`src/rtl/img_rsz_div_sched_pkg.sv`:
```
// Shared types and default sizing for the resizer divider scheduler.
package img_rsz_div_pkg;

   localparam int DEF_NUM_REQ       = 4;
   localparam int DEF_NUMINATOR_W   = 40;
   localparam int DEF_DENOMINATOR_W = 32;
   localparam int DEF_QUOTIENT_W    = 8;

   // Answer returned for a zero denominator: largest representable quotient.
   localparam logic [DEF_QUOTIENT_W-1:0] DEF_QUOT_SAT = '1;

   typedef enum logic [1:0] {
      Idle_s,
      Issue_s,
      Wait_s,
      ZeroRsp_s
   } div_state_e;

endpackage

```
`src/rtl/img_rsz_div_sched_if.sv`:
```
// Requester and divider handshake bundle for img_rsz_div_sched.
// slave is the scheduler's view; master is the surrounding environment.
interface img_rsz_div_sched_if
   import img_rsz_div_pkg::*;
#(
   parameter int NUM_REQ       = DEF_NUM_REQ,
   parameter int NUMINATOR_W   = DEF_NUMINATOR_W,
   parameter int DENOMINATOR_W = DEF_DENOMINATOR_W,
   parameter int QUOTIENT_W    = DEF_QUOTIENT_W
);

   // requester side
   logic [NUM_REQ-1:0]               ReqVld;
   logic [NUM_REQ-1:0]               ReqRdy;
   logic [NUM_REQ*NUMINATOR_W-1:0]   ReqNum;
   logic [NUM_REQ*DENOMINATOR_W-1:0] ReqDen;
   logic [NUM_REQ-1:0]               RspVld;
   logic [NUM_REQ-1:0]               RspRdy;
   logic [QUOTIENT_W-1:0]            RspQuot;

   // divider side
   logic [NUMINATOR_W-1:0]           DivNum;
   logic [DENOMINATOR_W-1:0]         DivDen;
   logic                             DivBwVld;
   logic                             DivBwRdy;
   logic [QUOTIENT_W-1:0]            DivQuot;
   logic                             DivFwVld;
   logic                             DivFwRdy;

   modport slave (
      input  ReqVld, ReqNum, ReqDen, RspRdy, DivBwRdy, DivQuot, DivFwVld,
      output ReqRdy, RspVld, RspQuot, DivNum, DivDen, DivBwVld, DivFwRdy
   );

   modport master (
      output ReqVld, ReqNum, ReqDen, RspRdy, DivBwRdy, DivQuot, DivFwVld,
      input  ReqRdy, RspVld, RspQuot, DivNum, DivDen, DivBwVld, DivFwRdy
   );

endinterface

```
`src/rtl/img_rsz_div_sched_rr_arb.sv`:
```
// Combinational round-robin picker: first set request at or after ptr,
// wrapping at N. Works for any N >= 2, power of two or not.
module img_rsz_rr_arb #(
   parameter int N     = 4,
   parameter int IDX_W = $clog2(N)
) (
   input  logic [N-1:0]     req,
   input  logic [IDX_W-1:0] ptr,
   output logic [N-1:0]     gnt,
   output logic [IDX_W-1:0] gnt_idx,
   output logic             gnt_vld
);

   // Scan N positions starting at ptr; the sum is one bit wider so the
   // wrap subtraction never overflows.
   always_comb begin
      logic [IDX_W:0]   sum;
      logic [IDX_W-1:0] j;
      gnt     = '0;
      gnt_idx = '0;
      gnt_vld = 1'b0;
      sum     = '0;
      j       = '0;
      for (int k = 0; k < N; k++) begin
         sum = {1'b0, ptr} + (IDX_W+1)'(k);
         if (sum >= (IDX_W+1)'(N))
            sum = sum - (IDX_W+1)'(N);
         j = sum[IDX_W-1:0];
         if (!gnt_vld && req[j]) begin
            gnt_vld = 1'b1;
            gnt[j]  = 1'b1;
            gnt_idx = j;
         end
      end
   end

endmodule

```
`src/rtl/img_rsz_div_sched.sv`:
```
// Shares one divider between NUM_REQ requesters. Round-robin grant,
// operands latched and issued to the divider, quotient passed straight
// back to the owner. Zero denominators are answered locally (saturated).
module img_rsz_div_sched
   import img_rsz_div_pkg::*;
#(
   parameter int NUM_REQ       = DEF_NUM_REQ,
   parameter int NUMINATOR_W   = DEF_NUMINATOR_W,
   parameter int DENOMINATOR_W = DEF_DENOMINATOR_W,
   parameter int QUOTIENT_W    = DEF_QUOTIENT_W
) (
   input  logic                Clk,
   input  logic                RstN,
   img_rsz_div_sched_if.slave  bus
);

   localparam int REQ_IDX_W = $clog2(NUM_REQ);
   localparam logic [QUOTIENT_W-1:0] QUOT_SAT = {QUOTIENT_W{1'b1}};

   div_state_e                 state_q, state_d;
   logic [REQ_IDX_W-1:0]       ptr_q, ptr_d;
   logic [REQ_IDX_W-1:0]       owner_q, owner_d;
   logic [NUMINATOR_W-1:0]     num_q, num_d;
   logic [DENOMINATOR_W-1:0]   den_q, den_d;

   logic [NUM_REQ-1:0]                    gnt;
   logic [REQ_IDX_W-1:0]                  gnt_idx;
   logic                                  gnt_vld;
   logic [NUM_REQ-1:0][NUMINATOR_W-1:0]   req_num;
   logic [NUM_REQ-1:0][DENOMINATOR_W-1:0] req_den;

   logic [NUM_REQ-1:0]    req_rdy, rsp_vld;
   logic [QUOTIENT_W-1:0] rsp_quot;
   logic                  div_bw_vld, div_fw_rdy;

   assign req_num = bus.ReqNum;
   assign req_den = bus.ReqDen;

   img_rsz_rr_arb #(
      .N     (NUM_REQ),
      .IDX_W (REQ_IDX_W)
   ) u_arb (
      .req     (bus.ReqVld),
      .ptr     (ptr_q),
      .gnt     (gnt),
      .gnt_idx (gnt_idx),
      .gnt_vld (gnt_vld)
   );

   // Pointer value after owner completes: the next requester gets first pick.
   function automatic logic [REQ_IDX_W-1:0] idx_inc(input logic [REQ_IDX_W-1:0] i);
      return (i == REQ_IDX_W'(NUM_REQ-1)) ? '0 : i + 1'b1;
   endfunction

   // State and operand registers.
   always_ff @(posedge Clk) begin
      if (!RstN) begin
         state_q <= Idle_s;
         ptr_q   <= '0;
         owner_q <= '0;
         num_q   <= '0;
         den_q   <= '0;
      end else begin
         state_q <= state_d;
         ptr_q   <= ptr_d;
         owner_q <= owner_d;
         num_q   <= num_d;
         den_q   <= den_d;
      end
   end

   // Next state and handshake outputs.
   always_comb begin
      state_d    = state_q;
      ptr_d      = ptr_q;
      owner_d    = owner_q;
      num_d      = num_q;
      den_d      = den_q;
      req_rdy    = '0;
      rsp_vld    = '0;
      rsp_quot   = '0;
      div_bw_vld = 1'b0;
      div_fw_rdy = 1'b0;
      case (state_q)
         Idle_s: begin
            if (gnt_vld) begin
               req_rdy = gnt;
               owner_d = gnt_idx;
               num_d   = req_num[gnt_idx];
               den_d   = req_den[gnt_idx];
               state_d = (req_den[gnt_idx] == '0) ? ZeroRsp_s : Issue_s;
            end
         end
         Issue_s: begin
            div_bw_vld = 1'b1;
            if (bus.DivBwRdy)
               state_d = Wait_s;
         end
         Wait_s: begin
            // zero-latency pass-through; only the owner's ready matters
            rsp_vld[owner_q] = bus.DivFwVld;
            rsp_quot         = bus.DivQuot;
            div_fw_rdy       = bus.RspRdy[owner_q];
            if (bus.DivFwVld && bus.RspRdy[owner_q]) begin
               state_d = Idle_s;
               ptr_d   = idx_inc(owner_q);
            end
         end
         ZeroRsp_s: begin
            rsp_vld[owner_q] = 1'b1;
            rsp_quot         = QUOT_SAT;
            if (bus.RspRdy[owner_q]) begin
               state_d = Idle_s;
               ptr_d   = idx_inc(owner_q);
            end
         end
         default: state_d = Idle_s;
      endcase
   end

   // Combinational outputs are forced low while reset is held so nothing
   // leaks out from the pre-reset state or from live requests.
   assign bus.ReqRdy   = RstN ? req_rdy    : '0;
   assign bus.RspVld   = RstN ? rsp_vld    : '0;
   assign bus.RspQuot  = RstN ? rsp_quot   : '0;
   assign bus.DivBwVld = RstN ? div_bw_vld : 1'b0;
   assign bus.DivFwRdy = RstN ? div_fw_rdy : 1'b0;
   assign bus.DivNum   = num_q;
   assign bus.DivDen   = den_q;

endmodule

```
`src/flat_wrapper.sv`:
```
// flat-port wrapper written by rule: the top's interface ports become plain ports
module img_rsz_div_sched_flat import img_rsz_div_pkg::*;
#(
   parameter int NUM_REQ       = DEF_NUM_REQ,
   parameter int NUMINATOR_W   = DEF_NUMINATOR_W,
   parameter int DENOMINATOR_W = DEF_DENOMINATOR_W,
   parameter int QUOTIENT_W    = DEF_QUOTIENT_W
)
  (Clk, RstN, bus_ReqVld, bus_ReqNum, bus_ReqDen, bus_RspRdy, bus_DivBwRdy, bus_DivQuot, bus_DivFwVld, bus_ReqRdy, bus_RspVld, bus_RspQuot, bus_DivNum, bus_DivDen, bus_DivBwVld, bus_DivFwRdy);
  img_rsz_div_sched_if #(.NUM_REQ(NUM_REQ), .NUMINATOR_W(NUMINATOR_W), .DENOMINATOR_W(DENOMINATOR_W), .QUOTIENT_W(QUOTIENT_W)) bus_i ();
  input  logic Clk;
  input  logic RstN;
  input wire logic [$bits(bus_i.ReqVld)-1:0] bus_ReqVld;
  input wire logic [$bits(bus_i.ReqNum)-1:0] bus_ReqNum;
  input wire logic [$bits(bus_i.ReqDen)-1:0] bus_ReqDen;
  input wire logic [$bits(bus_i.RspRdy)-1:0] bus_RspRdy;
  input wire logic [$bits(bus_i.DivBwRdy)-1:0] bus_DivBwRdy;
  input wire logic [$bits(bus_i.DivQuot)-1:0] bus_DivQuot;
  input wire logic [$bits(bus_i.DivFwVld)-1:0] bus_DivFwVld;
  output wire logic [$bits(bus_i.ReqRdy)-1:0] bus_ReqRdy;
  output wire logic [$bits(bus_i.RspVld)-1:0] bus_RspVld;
  output wire logic [$bits(bus_i.RspQuot)-1:0] bus_RspQuot;
  output wire logic [$bits(bus_i.DivNum)-1:0] bus_DivNum;
  output wire logic [$bits(bus_i.DivDen)-1:0] bus_DivDen;
  output wire logic [$bits(bus_i.DivBwVld)-1:0] bus_DivBwVld;
  output wire logic [$bits(bus_i.DivFwRdy)-1:0] bus_DivFwRdy;
  assign bus_i.ReqVld = bus_ReqVld;
  assign bus_i.ReqNum = bus_ReqNum;
  assign bus_i.ReqDen = bus_ReqDen;
  assign bus_i.RspRdy = bus_RspRdy;
  assign bus_i.DivBwRdy = bus_DivBwRdy;
  assign bus_i.DivQuot = bus_DivQuot;
  assign bus_i.DivFwVld = bus_DivFwVld;
  assign bus_ReqRdy = bus_i.ReqRdy;
  assign bus_RspVld = bus_i.RspVld;
  assign bus_RspQuot = bus_i.RspQuot;
  assign bus_DivNum = bus_i.DivNum;
  assign bus_DivDen = bus_i.DivDen;
  assign bus_DivBwVld = bus_i.DivBwVld;
  assign bus_DivFwRdy = bus_i.DivFwRdy;
  img_rsz_div_sched #(.NUM_REQ(NUM_REQ), .NUMINATOR_W(NUMINATOR_W), .DENOMINATOR_W(DENOMINATOR_W), .QUOTIENT_W(QUOTIENT_W)) u_core (.Clk(Clk), .RstN(RstN), .bus(bus_i));
endmodule
```
`config.mk`:
```
export PLATFORM = asap7
export DESIGN_NAME = img_rsz_div_sched_flat
export DESIGN_NICKNAME = d
export VERILOG_FILES = /design/src/rtl/img_rsz_div_sched_pkg.sv /design/src/rtl/img_rsz_div_sched_if.sv /design/src/rtl/img_rsz_div_sched_rr_arb.sv /design/src/rtl/img_rsz_div_sched.sv /design/src/flat_wrapper.sv
export SDC_FILE = /design/constraint.sdc
export NUM_CORES = 1
export LEC_CHECK = 0
export BUFFER_PORTS_ARGS = -buffer_cell BUFx2_ASAP7_75t_R
export CORE_UTILIZATION = 40
export CORNER = WC
export CTS_CLUSTER_SIZE = 40
export DETAILED_ROUTE_END_ITERATION = 8
export HOLD_SLACK_MARGIN = 3.0
export PLACE_DENSITY = 0.71
export SLEW_MARGIN = 10
export SYNTH_ARGS = -nofsm -noshare
export SYNTH_HDL_FRONTEND = slang
export SYNTH_SLANG_ARGS = --single-unit
export TNS_END_PERCENT = 1
```
`constraint.sdc`:
```
# times in ps, capacitances in fF
create_clock -name Clk -period 617 [get_ports Clk]
set_input_delay 123.4 -clock Clk [delete_from_list [all_inputs] [get_ports Clk]]
set_output_delay 123.4 -clock Clk [all_outputs]
set_load 1 [all_outputs]
```
==> results of run 1 <==
==> critical path, delay by kind of cell (launching register included) <==
kind	cells	cell delay [ps]
compound gates	5	250
flops	1	112
simple gates	2	105
buf+inv	2	97
==> layout make-up <==
class | instances | area [um^2]
clock buffers | 11 | 1.79
repair buffers | 452 | 34.6
flip-flops and latches | 78 | 22.7
clock inverters | 5 | 0.423
inverters | 108 | 4.75
fillers | 1401 | 125
multi-input cells | 559 | 63.7
well taps | 118 | 3.44
==> state kept, by name (all words and copies together), names as in the netlist <==
register and count:
u_core.bus.DivNum 40, u_core.bus.DivDen 32, u_core.ptr_q 2, u_core.state_q 2
u_core.owner_q 2
==> per-layer routing <==
metal  track usage, %  vias to the layer above
M7                  0                        -
M3               19.9                      750
M6                  0                        0
M1                  -                     3767
M5               4.06                        0
M4               6.02                      217
M2               22.6                     4822
==> cells by family (layout without fill, tap and decap cells) <==
logic type,count (synthesis),after routing,share of synthesized area (%)
compound gates,402,402,47.5
buf+inv,275,576,17.2
simple gates,156,156,13.3
flops,78,78,21.8
xor+xnor,1,1,0.154
==> power by group through the flow <==
stage          registers [mW]  clock network (mW)  logic, mW
5_1_grt                 0.210              0.0996      0.462
3_3_place_gp            0.214                   0      0.438
4_1_cts                 0.209              0.0958      0.441
3_5_place_dp            0.214                   0      0.440
2_1_floorplan           0.210                   0      0.373
6_report                0.208              0.0947      0.440
==> cells in the mapped netlist <==
master	n
OR4x1	1
AOI21x1	8
BUFx2	138
XOR2x2	1
AO32x1	29
AND5x1	5
AOI211x1	7
AO22x1	1
AND4x1	4
INVx2	2
BUFx6f	10
OAI22x1	2
OR3x1	1
NAND2x1	43
AOI22x1	13
AO21x1	125
INVx1	106
NAND2x2	1
BUFx3	17
AO211x2	48
NOR2x1	3
AND2x2	59
OAI21x1	15
BUFx5	2
AND3x1	11
OA211x2	139
AO33x2	1
DFFHQNx1	78
OA21x2	13
OA22x2	1
OR2x2	28
==> worst paths after layout <==
| path | end | slack [ps] | depth (start not counted) |
|---|---|---|---|
| max | u_core.state_q[1] | 16 | 9 |
| min | u_core.bus.DivNum[2] | 80 | 3 |
| max reg2reg | u_core.state_q[1] | 16 | 9 |
| min reg2reg | u_core.bus.DivNum[8] | 114 | 2 |
==> results.md, run 1 <==
- Total gr overflow: 0
- Length of routed M3 wiring: between 1 and 1.5 mm
- Routed M2 length: ~1.0 mm
- Routed Antenna Nets: 0
- Crit path time final: ~600 ps
- Slew headroom: approximately a third
- Commonest non-fill, non-tap cells in the layout: BUFx2, OA211x2, AO21x1
- Switching share of power: around 36%
- Area Overhead vs Synth: 25.9%
- Synth area leaders: DFFHQNx1, OA211x2, AO211x2
- Worst path max stage delay: ~110 ps
- Nets@finish: approximately 1,500
- LEAKAGE: ~1600 nW
- DPL Wire Length: ~2.4 mm
- First-pass GRT wire length: 4.53 mm
- Most common cell on crit path: OA211x2
- Design area: 131 um^2
- Placed instance count: about 1,300
- Setup Skew: 6.27 ps
- Wire per inst: between 2 and 2.5 um
- Worst Path Arrival: between 600 and 700 ps
- Endpoints failing hold: 0
- Site Rows: 59
- Post-CTS Resized: 0
- Total CTS buffers: 9
- Clock Power Share: between 10% and 20%
- Sw power: about 260 uW
- Ant. Diodes: 0
- Worst Tran Pin Value: between 200 and 250 ps
- PwrDens: 5650 nW/um^2
- Layout Utilization: 51.3%
- Min-delay worst type: in -> reg
- Cell Area, Placed: approximately 130 um^2
- CTS tree: built
- DR pass1 iterations: 4
- DR WL M4: 452 um
- Commonest non-fill, non-tap cell in the layout: BUFx2
- Worst reg2reg startpoint: u_core.ptr_q[1]
- Final non-filler cell total: about 1,300
- Area of the core: around 260 um^2
- # setup viols final: 0
- Setup bufs post-CTS: 0
- Maximum vdd drop: 0.00254 V
- Logic gate share of total power: ~60%
- Max Root-Sink Buffers: 2
- Worst-skew pair later-pin latency: between 90 and 100 ps
- Io pins: between 300 and 400
- Largest net degree at the start of global routing: 53
- Area leader, netlist: DFFHQNx1
- Port buffer count: 397
- Post-layout total power: between 700 and 800 uW
- Via Count: approximately 9,600
- Net count after synthesis: 1,220
- Int Pwr: between 400 and 500 uW
- Share of cells above drive strength 1: a little over three fifths
- Initial DRC count: around 220
- Setup TNS: 0 ps
- Yosys reg bits: around 80
- H-tree Lvls: 3
- Unique masters post-synth: 31
- Status: complete, no violations
- Final setup margin: around 16 ps
- Clock sink count: 78
- Syn_area_per_cell: roughly 0.11 um^2
- GP Congestion: approximately 0.56
- Max Used Layer: M5
- Top cell type's share of synthesized area: a little over a fifth
- Max-slew violation count: 0
- MaxCap Viol Count: 0
- Setup crit start kind: register
- CTS root buffer: BUFx4
- Full die area: between 300 and 400 um^2
- Total GRT Usage: a little over a tenth
- Critical-path top delay cell: DFFHQNx1
- Setup crit start: u_core.ptr_q[1]
- Vias per cell: a little over 7
- Cells after synthesis: about 910
- Chip Width: about 18 um
- Mapped cell area: between 100 and 150 um^2
- Pre-CTS setup slack: around 13 ps
- Critical-path maximum fanout: between 40 and 50
- Hold_buf cts: 0
- Die Y: 18.2 um
- CP required: 691 ps
- WL final: around 3 mm
- Register share of total power: between 20% and 30%
- Syn. warnings: 1
- Cell breakdown of the critical path: INVx2 -> AO21x2 -> BUFx6f -> OA211x2 -> AOI21x1 -> AO21x1 -> AND5x1 -> AND4x1 -> OA211x2
- Initial Util: between 40% and 50%
- Max Clk Rate: 1660 MHz
- Crit end category: register
- Vias in the first global route: between 9,000 and 10,000
- CTS clk-pin slew, worst paths: 44 ps
- Final Hold Slack: 80.3 ps
- Min-delay src: bus_ReqNum[2]
- # DRC: 0
- RSZ-0062 raised after global routing: no
- Sequential-to-total area share from yosys stat: 21.8%
- Tcrit/Tclk final: between 90% and 100%
- Critical path class: reg -> reg
Power figures use the tool's default switching activity.
==> run 2: changes to the inputs <==
Settings changed: CTS_BUF_LIST set to BUFx8_ASAP7_75t_R.
==> run 2 against run 1 <==
Effect of this change:
- wire length barely moved
- global-route usage about the same
- sequential power is essentially flat
- worst setup slack improved by 5.3 ps
- sequential share of layout area about the same
==> results.md, run 2 (synthesized netlist as in run 1, its figures left out) <==
- Post-CTS Resized: 0
- CTS tree: built
- Die Y: about 18 um
- Max-slew violation count: 0
- Ant. Diodes: 0
- FF-to-FF End: u_core.state_q[1]
- CP required: just under 700 ps
- H-tree Lvls: 3
- Worst Tran Pin Value: 211 ps
- Setup crit start kind: register
- DPL Wire Length: roughly 2.4 mm
- Min-delay src: bus_ReqNum[0]
- Most common cell on crit path: OA211x2
- Vias in the first global route: 9,216
- Critical-path top delay cell: DFFHQNx1
- Initial Util: between 40% and 50%
- PwrDens: approximately 5600 nW/um^2
- Critical path class: reg -> reg
- Max reg flops: 40
- Full die area: roughly 330 um^2
- DR WL M4: ~460 um
- Share of cells above drive strength 1: 62.9%
- Register area: ~23 um^2
- Total GRT Usage: 10.7%
- Crit path time final: between 500 and 600 ps
- LEAKAGE: 1580 nW
- Area of the core: ~260 um^2
- Slew headroom: 34.0%
- Setup bufs post-CTS: 0
- Worst path max stage delay: 108 ps
- Placed instance count: between 1,000 and 1,500
- Commonest non-fill, non-tap cells in the layout: BUFx2, OA211x2, AO21x1
- Maximum vdd drop: roughly 0.0024 V
- Crit end category: register
- Final non-filler cell total: between 1,000 and 1,500
- Status: complete, no violations
- Io pins: ~400
- Reg2Reg Depth: 9
- RSZ-0062 raised after global routing: no
- Buffers & Inverters on Critical Path: 2
- Clock sink count: 78
- Worst reg2reg startpoint: u_core.ptr_q[1]
- Worst hold path depth: 3
- Nets@finish: 1,516
- Tcrit/Tclk final: 96.5%
- Hold_buf cts: 0
- Initial DRC count: 213
- Cell breakdown of the critical path: INVx2 -> AO21x2 -> BUFx6f -> OA211x2 -> AO211x2 -> AOI22x1 -> AND5x1 -> AND4x1 -> OA211x2
- CTS clk-pin slew, worst paths: around 28 ps
- Commonest non-fill, non-tap cell in the layout: BUFx2
- Routed Antenna Nets: 0
- Setup Skew: about 4.6 ps
- # DRC: 0
- Via Count: roughly 9,500
- DR pass1 iterations: 4
- Endpoints failing hold: 0
- Vias per cell: 7.17
- Length of routed M3 wiring: 1.32 mm
- Setup TNS: 0 ps
- Area Overhead vs Synth: 25.9%
- Register-to-Register Setup Slack: 21 ps
- Cell family with most CP delay: compound AO/OA/AOI/OAI gates
- Port buffer count: just under 400
- Worst-skew pair later-pin latency: 77 ps
- Area of the multi-input gates: about 64 um^2
- GP Congestion: 0.558
- Largest net degree at the start of global routing: 53
- Min-delay worst type: in -> reg
- WL final: between 3 and 4 mm
- Worst Path Arrival: ~650 ps
- MaxCap Viol Count: 0
- Site Rows: about 60
- Pre-CTS setup slack: ~13 ps
- Chip Width: 18.2 um
- Final setup margin: between 20 and 25 ps
- Routed M2 length: roughly 1.0 mm
- # setup viols final: 0
- Wire per inst: around 2.3 um
- Max Root-Sink Buffers: 2
- Filler Cell Count: roughly 1,400
- Total CTS buffers: 9
- Critical-path maximum fanout: around 50
- First-pass GRT wire length: approximately 4.5 mm
- Max Clk Rate: 1680 MHz
- Total gr overflow: 0
- CTS root buffer: BUFx8
- Hold Path Sink: u_core.bus.DivNum[0]
[run 2: cell type report]
class                   count  area share (%)
repair buffers            452            26.3
clock inverters             7           0.455
flip-flops and latches     78            17.3
well taps                 118            2.62
multi-input cells         559            48.5
clock buffers               9            1.20
inverters                 108            3.62
[run 2: metal layers]
layer / vias to the layer above / global-route usage [%] / share of wire (%)
M1: 3767 / - / -
M2: 4795 / 22.6 / 34
M3: 759 / 19.9 / 44
M4: 225 / 5.92 / 15
M5: 0 / 4.13 / 7.1
M6: 0 / 0 / 0
M7: - / 0 / 0
[run 2: worst max path at each step]
stage | startpoint | endpoint | slack (ps) | cells after the start
2_1_floorplan | bus_ReqVld[3] | u_core.state_q[1] | 31 | 11
3_5_place_dp | bus_ReqVld[0] | u_core.state_q[1] | 13 | 10
3_3_place_gp | bus_ReqVld[0] | u_core.state_q[1] | 17 | 10
5_1_grt | u_core.ptr_q[1] | u_core.state_q[1] | 6 | 9
4_1_cts | u_core.ptr_q[1] | u_core.state_q[1] | 34 | 9
6_report | u_core.ptr_q[1] | u_core.state_q[1] | 21 | 9
[run 2: stage by stage]
step                hold slack, ps  utilization [%]  instance area [um^2]  power (mW)
floorplan                      144                -                   104       0.583
global placement               114             50.4                   129       0.652
detailed placement             113             50.4                   129       0.654
CTS                            101             51.3                   131       0.742
global route                  98.6             51.3                   131       0.769
finish                         103             51.3                   131       0.739
[run 2: worst register-to-register path: cells and delay by family (launching register included)]
family / cells / stage delay [ps]
compound gates: 5 / 256
buf+inv: 2 / 100
flops: 1 / 108
simple gates: 2 / 113
[run 2: power breakdown]
group          switching (mW)  internal, mW  leakage [nW]
Combinational           0.204         0.234          1320
Clock                  0.0468        0.0433          39.2
Sequential             0.0152         0.194           223
Total                   0.266         0.471          1580
==> run 3: changes to the inputs <==
Settings changed: CORE_ASPECT_RATIO set to 1.5.
==> run 3 against run 2 <==
Effect of this change:
- die area up 0.41%
- non-clock buffer count decreased by 5
- via count is 1.2% lower
- sequential share of layout area is essentially flat
- final cell count is 1.5% higher
- fmax up 4.2%
- worst setup slack improved by 24 ps
- critical endpoint unchanged
- largest power group unchanged
==> results.md, run 3 (synthesized netlist as in run 1, its figures left out) <==
- Status: complete, no violations
- Via Count: between 9,000 and 10,000
- Crit path time final: ~570 ps
- Worst path max stage delay: 105 ps
- Post-CTS Resized: 0
- Vias in the first global route: 8,904
- Clock sink count: 78
- CTS root buffer: BUFx8
- Worst Path Arrival: 630 ps
- Post-layout total power: 731 uW
- H-tree Lvls: 3
- Port buffer count: around 400
- Commonest non-fill, non-tap cells in the layout: BUFx2, OA211x2, AO21x1
- Max Clk Rate: between 1500 and 2000 MHz
- GP Congestion: 0.584
- Max Root-Sink Buffers: 2
- Vias per cell: roughly 7
- Ant. Diodes: 0
- Setup TNS: 0 ps
- Chip Width: roughly 15 um
- Initial Util: about two fifths
- Routed Antenna Nets: 0
- DR pass1 iterations: 4
- Io pins: 398
- Area of the core: ~260 um^2
- Share of cells above drive strength 1: approximately 63%
- Critical path class: reg -> reg
- Die Y: about 22 um
- Length of routed M3 wiring: roughly 1.5 mm
- Initial DRC count: roughly 240
- Most common cell on crit path: OA211x2
- Maximum vdd drop: between 0.0015 and 0.002 V
- CP required: 675 ps
- DR WL M4: between 300 and 400 um
- Hold_buf cts: 0
- Nets@finish: ~1,500
- Total CTS buffers: 9
- Min-delay worst type: in -> reg
- Slew headroom: about 42%
- Routed M2 length: 1.03 mm
- Max-slew violation count: 0
- Cell breakdown of the critical path: INVx2 -> AO21x2 -> BUFx2 -> OA211x2 -> AO211x2 -> AOI22x1 -> AND5x1 -> AND4x1 -> OA211x2
- Largest net degree at the start of global routing: between 50 and 60
- Crit end category: register
- Setup bufs post-CTS: 0
- WL final: about 3.1 mm
- Commonest non-fill, non-tap cell in the layout: BUFx2
- Setup Skew: 4.14 ps
- Site Rows: just over 70
- Setup crit start kind: register
- Total gr overflow: 0
- Critical-path maximum fanout: 17
- Critical-path top delay cell: DFFHQNx1
- Full die area: 331 um^2
- Filler Cell Count: around 1,400
- Area Overhead vs Synth: 25.6%
- Wire per inst: about 2.3 um
- MaxCap Viol Count: 0
- # setup viols final: 0
- Cell Area, Placed: between 100 and 150 um^2
- DPL Wire Length: 2.52 mm
- # DRC: 0
- Total GRT Usage: around 11%
- RSZ-0062 raised after global routing: no
- Max reg flops: 40
- Worst Tran Pin Value: between 150 and 200 ps
- First-pass GRT wire length: roughly 4.7 mm
- CTS tree: built
- CTS clk-pin slew, worst paths: 24 ps
- Tcrit/Tclk final: 92.7%
- Endpoints failing hold: 0
- Worst-skew pair later-pin latency: about 77 ps
- Design area: 131 um^2
- PwrDens: 5570 nW/um^2
- LEAKAGE: 1560 nW
run 3: changes by cell type in the layout (fill, tap and decap cells not counted), sizes merged:
cell and delta:
BUF -5, INV -1
run 3: final timing paths:
path | depth (start not counted) | from | end | slack, ps
worst min register to register | 2 | u_core.bus.DivNum[5] | u_core.bus.DivNum[5] | 114
worst max register to register | 9 | u_core.ptr_q[1] | u_core.state_q[1] | 45
worst max-delay path | 9 | u_core.ptr_q[1] | u_core.state_q[1] | 45
worst min-delay path | 3 | bus_ReqNum[13] | u_core.bus.DivNum[13] | 104
run 3: final cells by class:
type / count / area (um^2) / area share, %
Multi-Input combinational cell: 559 / 63.7 / 48.6
Timing Repair Buffer: 447 / 33.8 / 25.8
Sequential cell: 78 / 22.7 / 17.3
Inverter: 108 / 4.75 / 3.62
Tap cell: 144 / 4.20 / 3.20
Clock buffer: 9 / 1.57 / 1.20
Clock inverter: 6 / 0.379 / 0.289
run 3: report_power, final:
group / switching, mW / internal, mW / leakage [nW]
registers: 0.0151 / 0.194 / 223
clock network: 0.0422 / 0.0412 / 34.7
logic: 0.205 / 0.231 / 1300
run 3: critical path, delay by kind of cell (launching register included):
family / cells / cell delay (ps)
AOI/OAI and AO/OA: 5 / 237
buffers and inverters: 2 / 99
and+or+nand+nor: 2 / 106
DFF: 1 / 105
run 3: per-stage QoR:
stage          util, %  cells  hold WS, ps  setup WS, ps
2_1_floorplan        -    912          144          31.2
4_1_cts           51.4   1351          101          41.5
3_3_place_gp      50.6   1336          113          9.25
6_report          51.4   1351          104          45.3
3_5_place_dp      50.6   1336          114          5.78
5_1_grt           51.4   1351         99.9          24.6
run 3: layer usage:
layer	global-route usage, %	share of wire, %
M4	4.99	12
M3	22.4	48
M2	21.8	33
M5	5.21	7.2
M6	0	0
M7	0	0
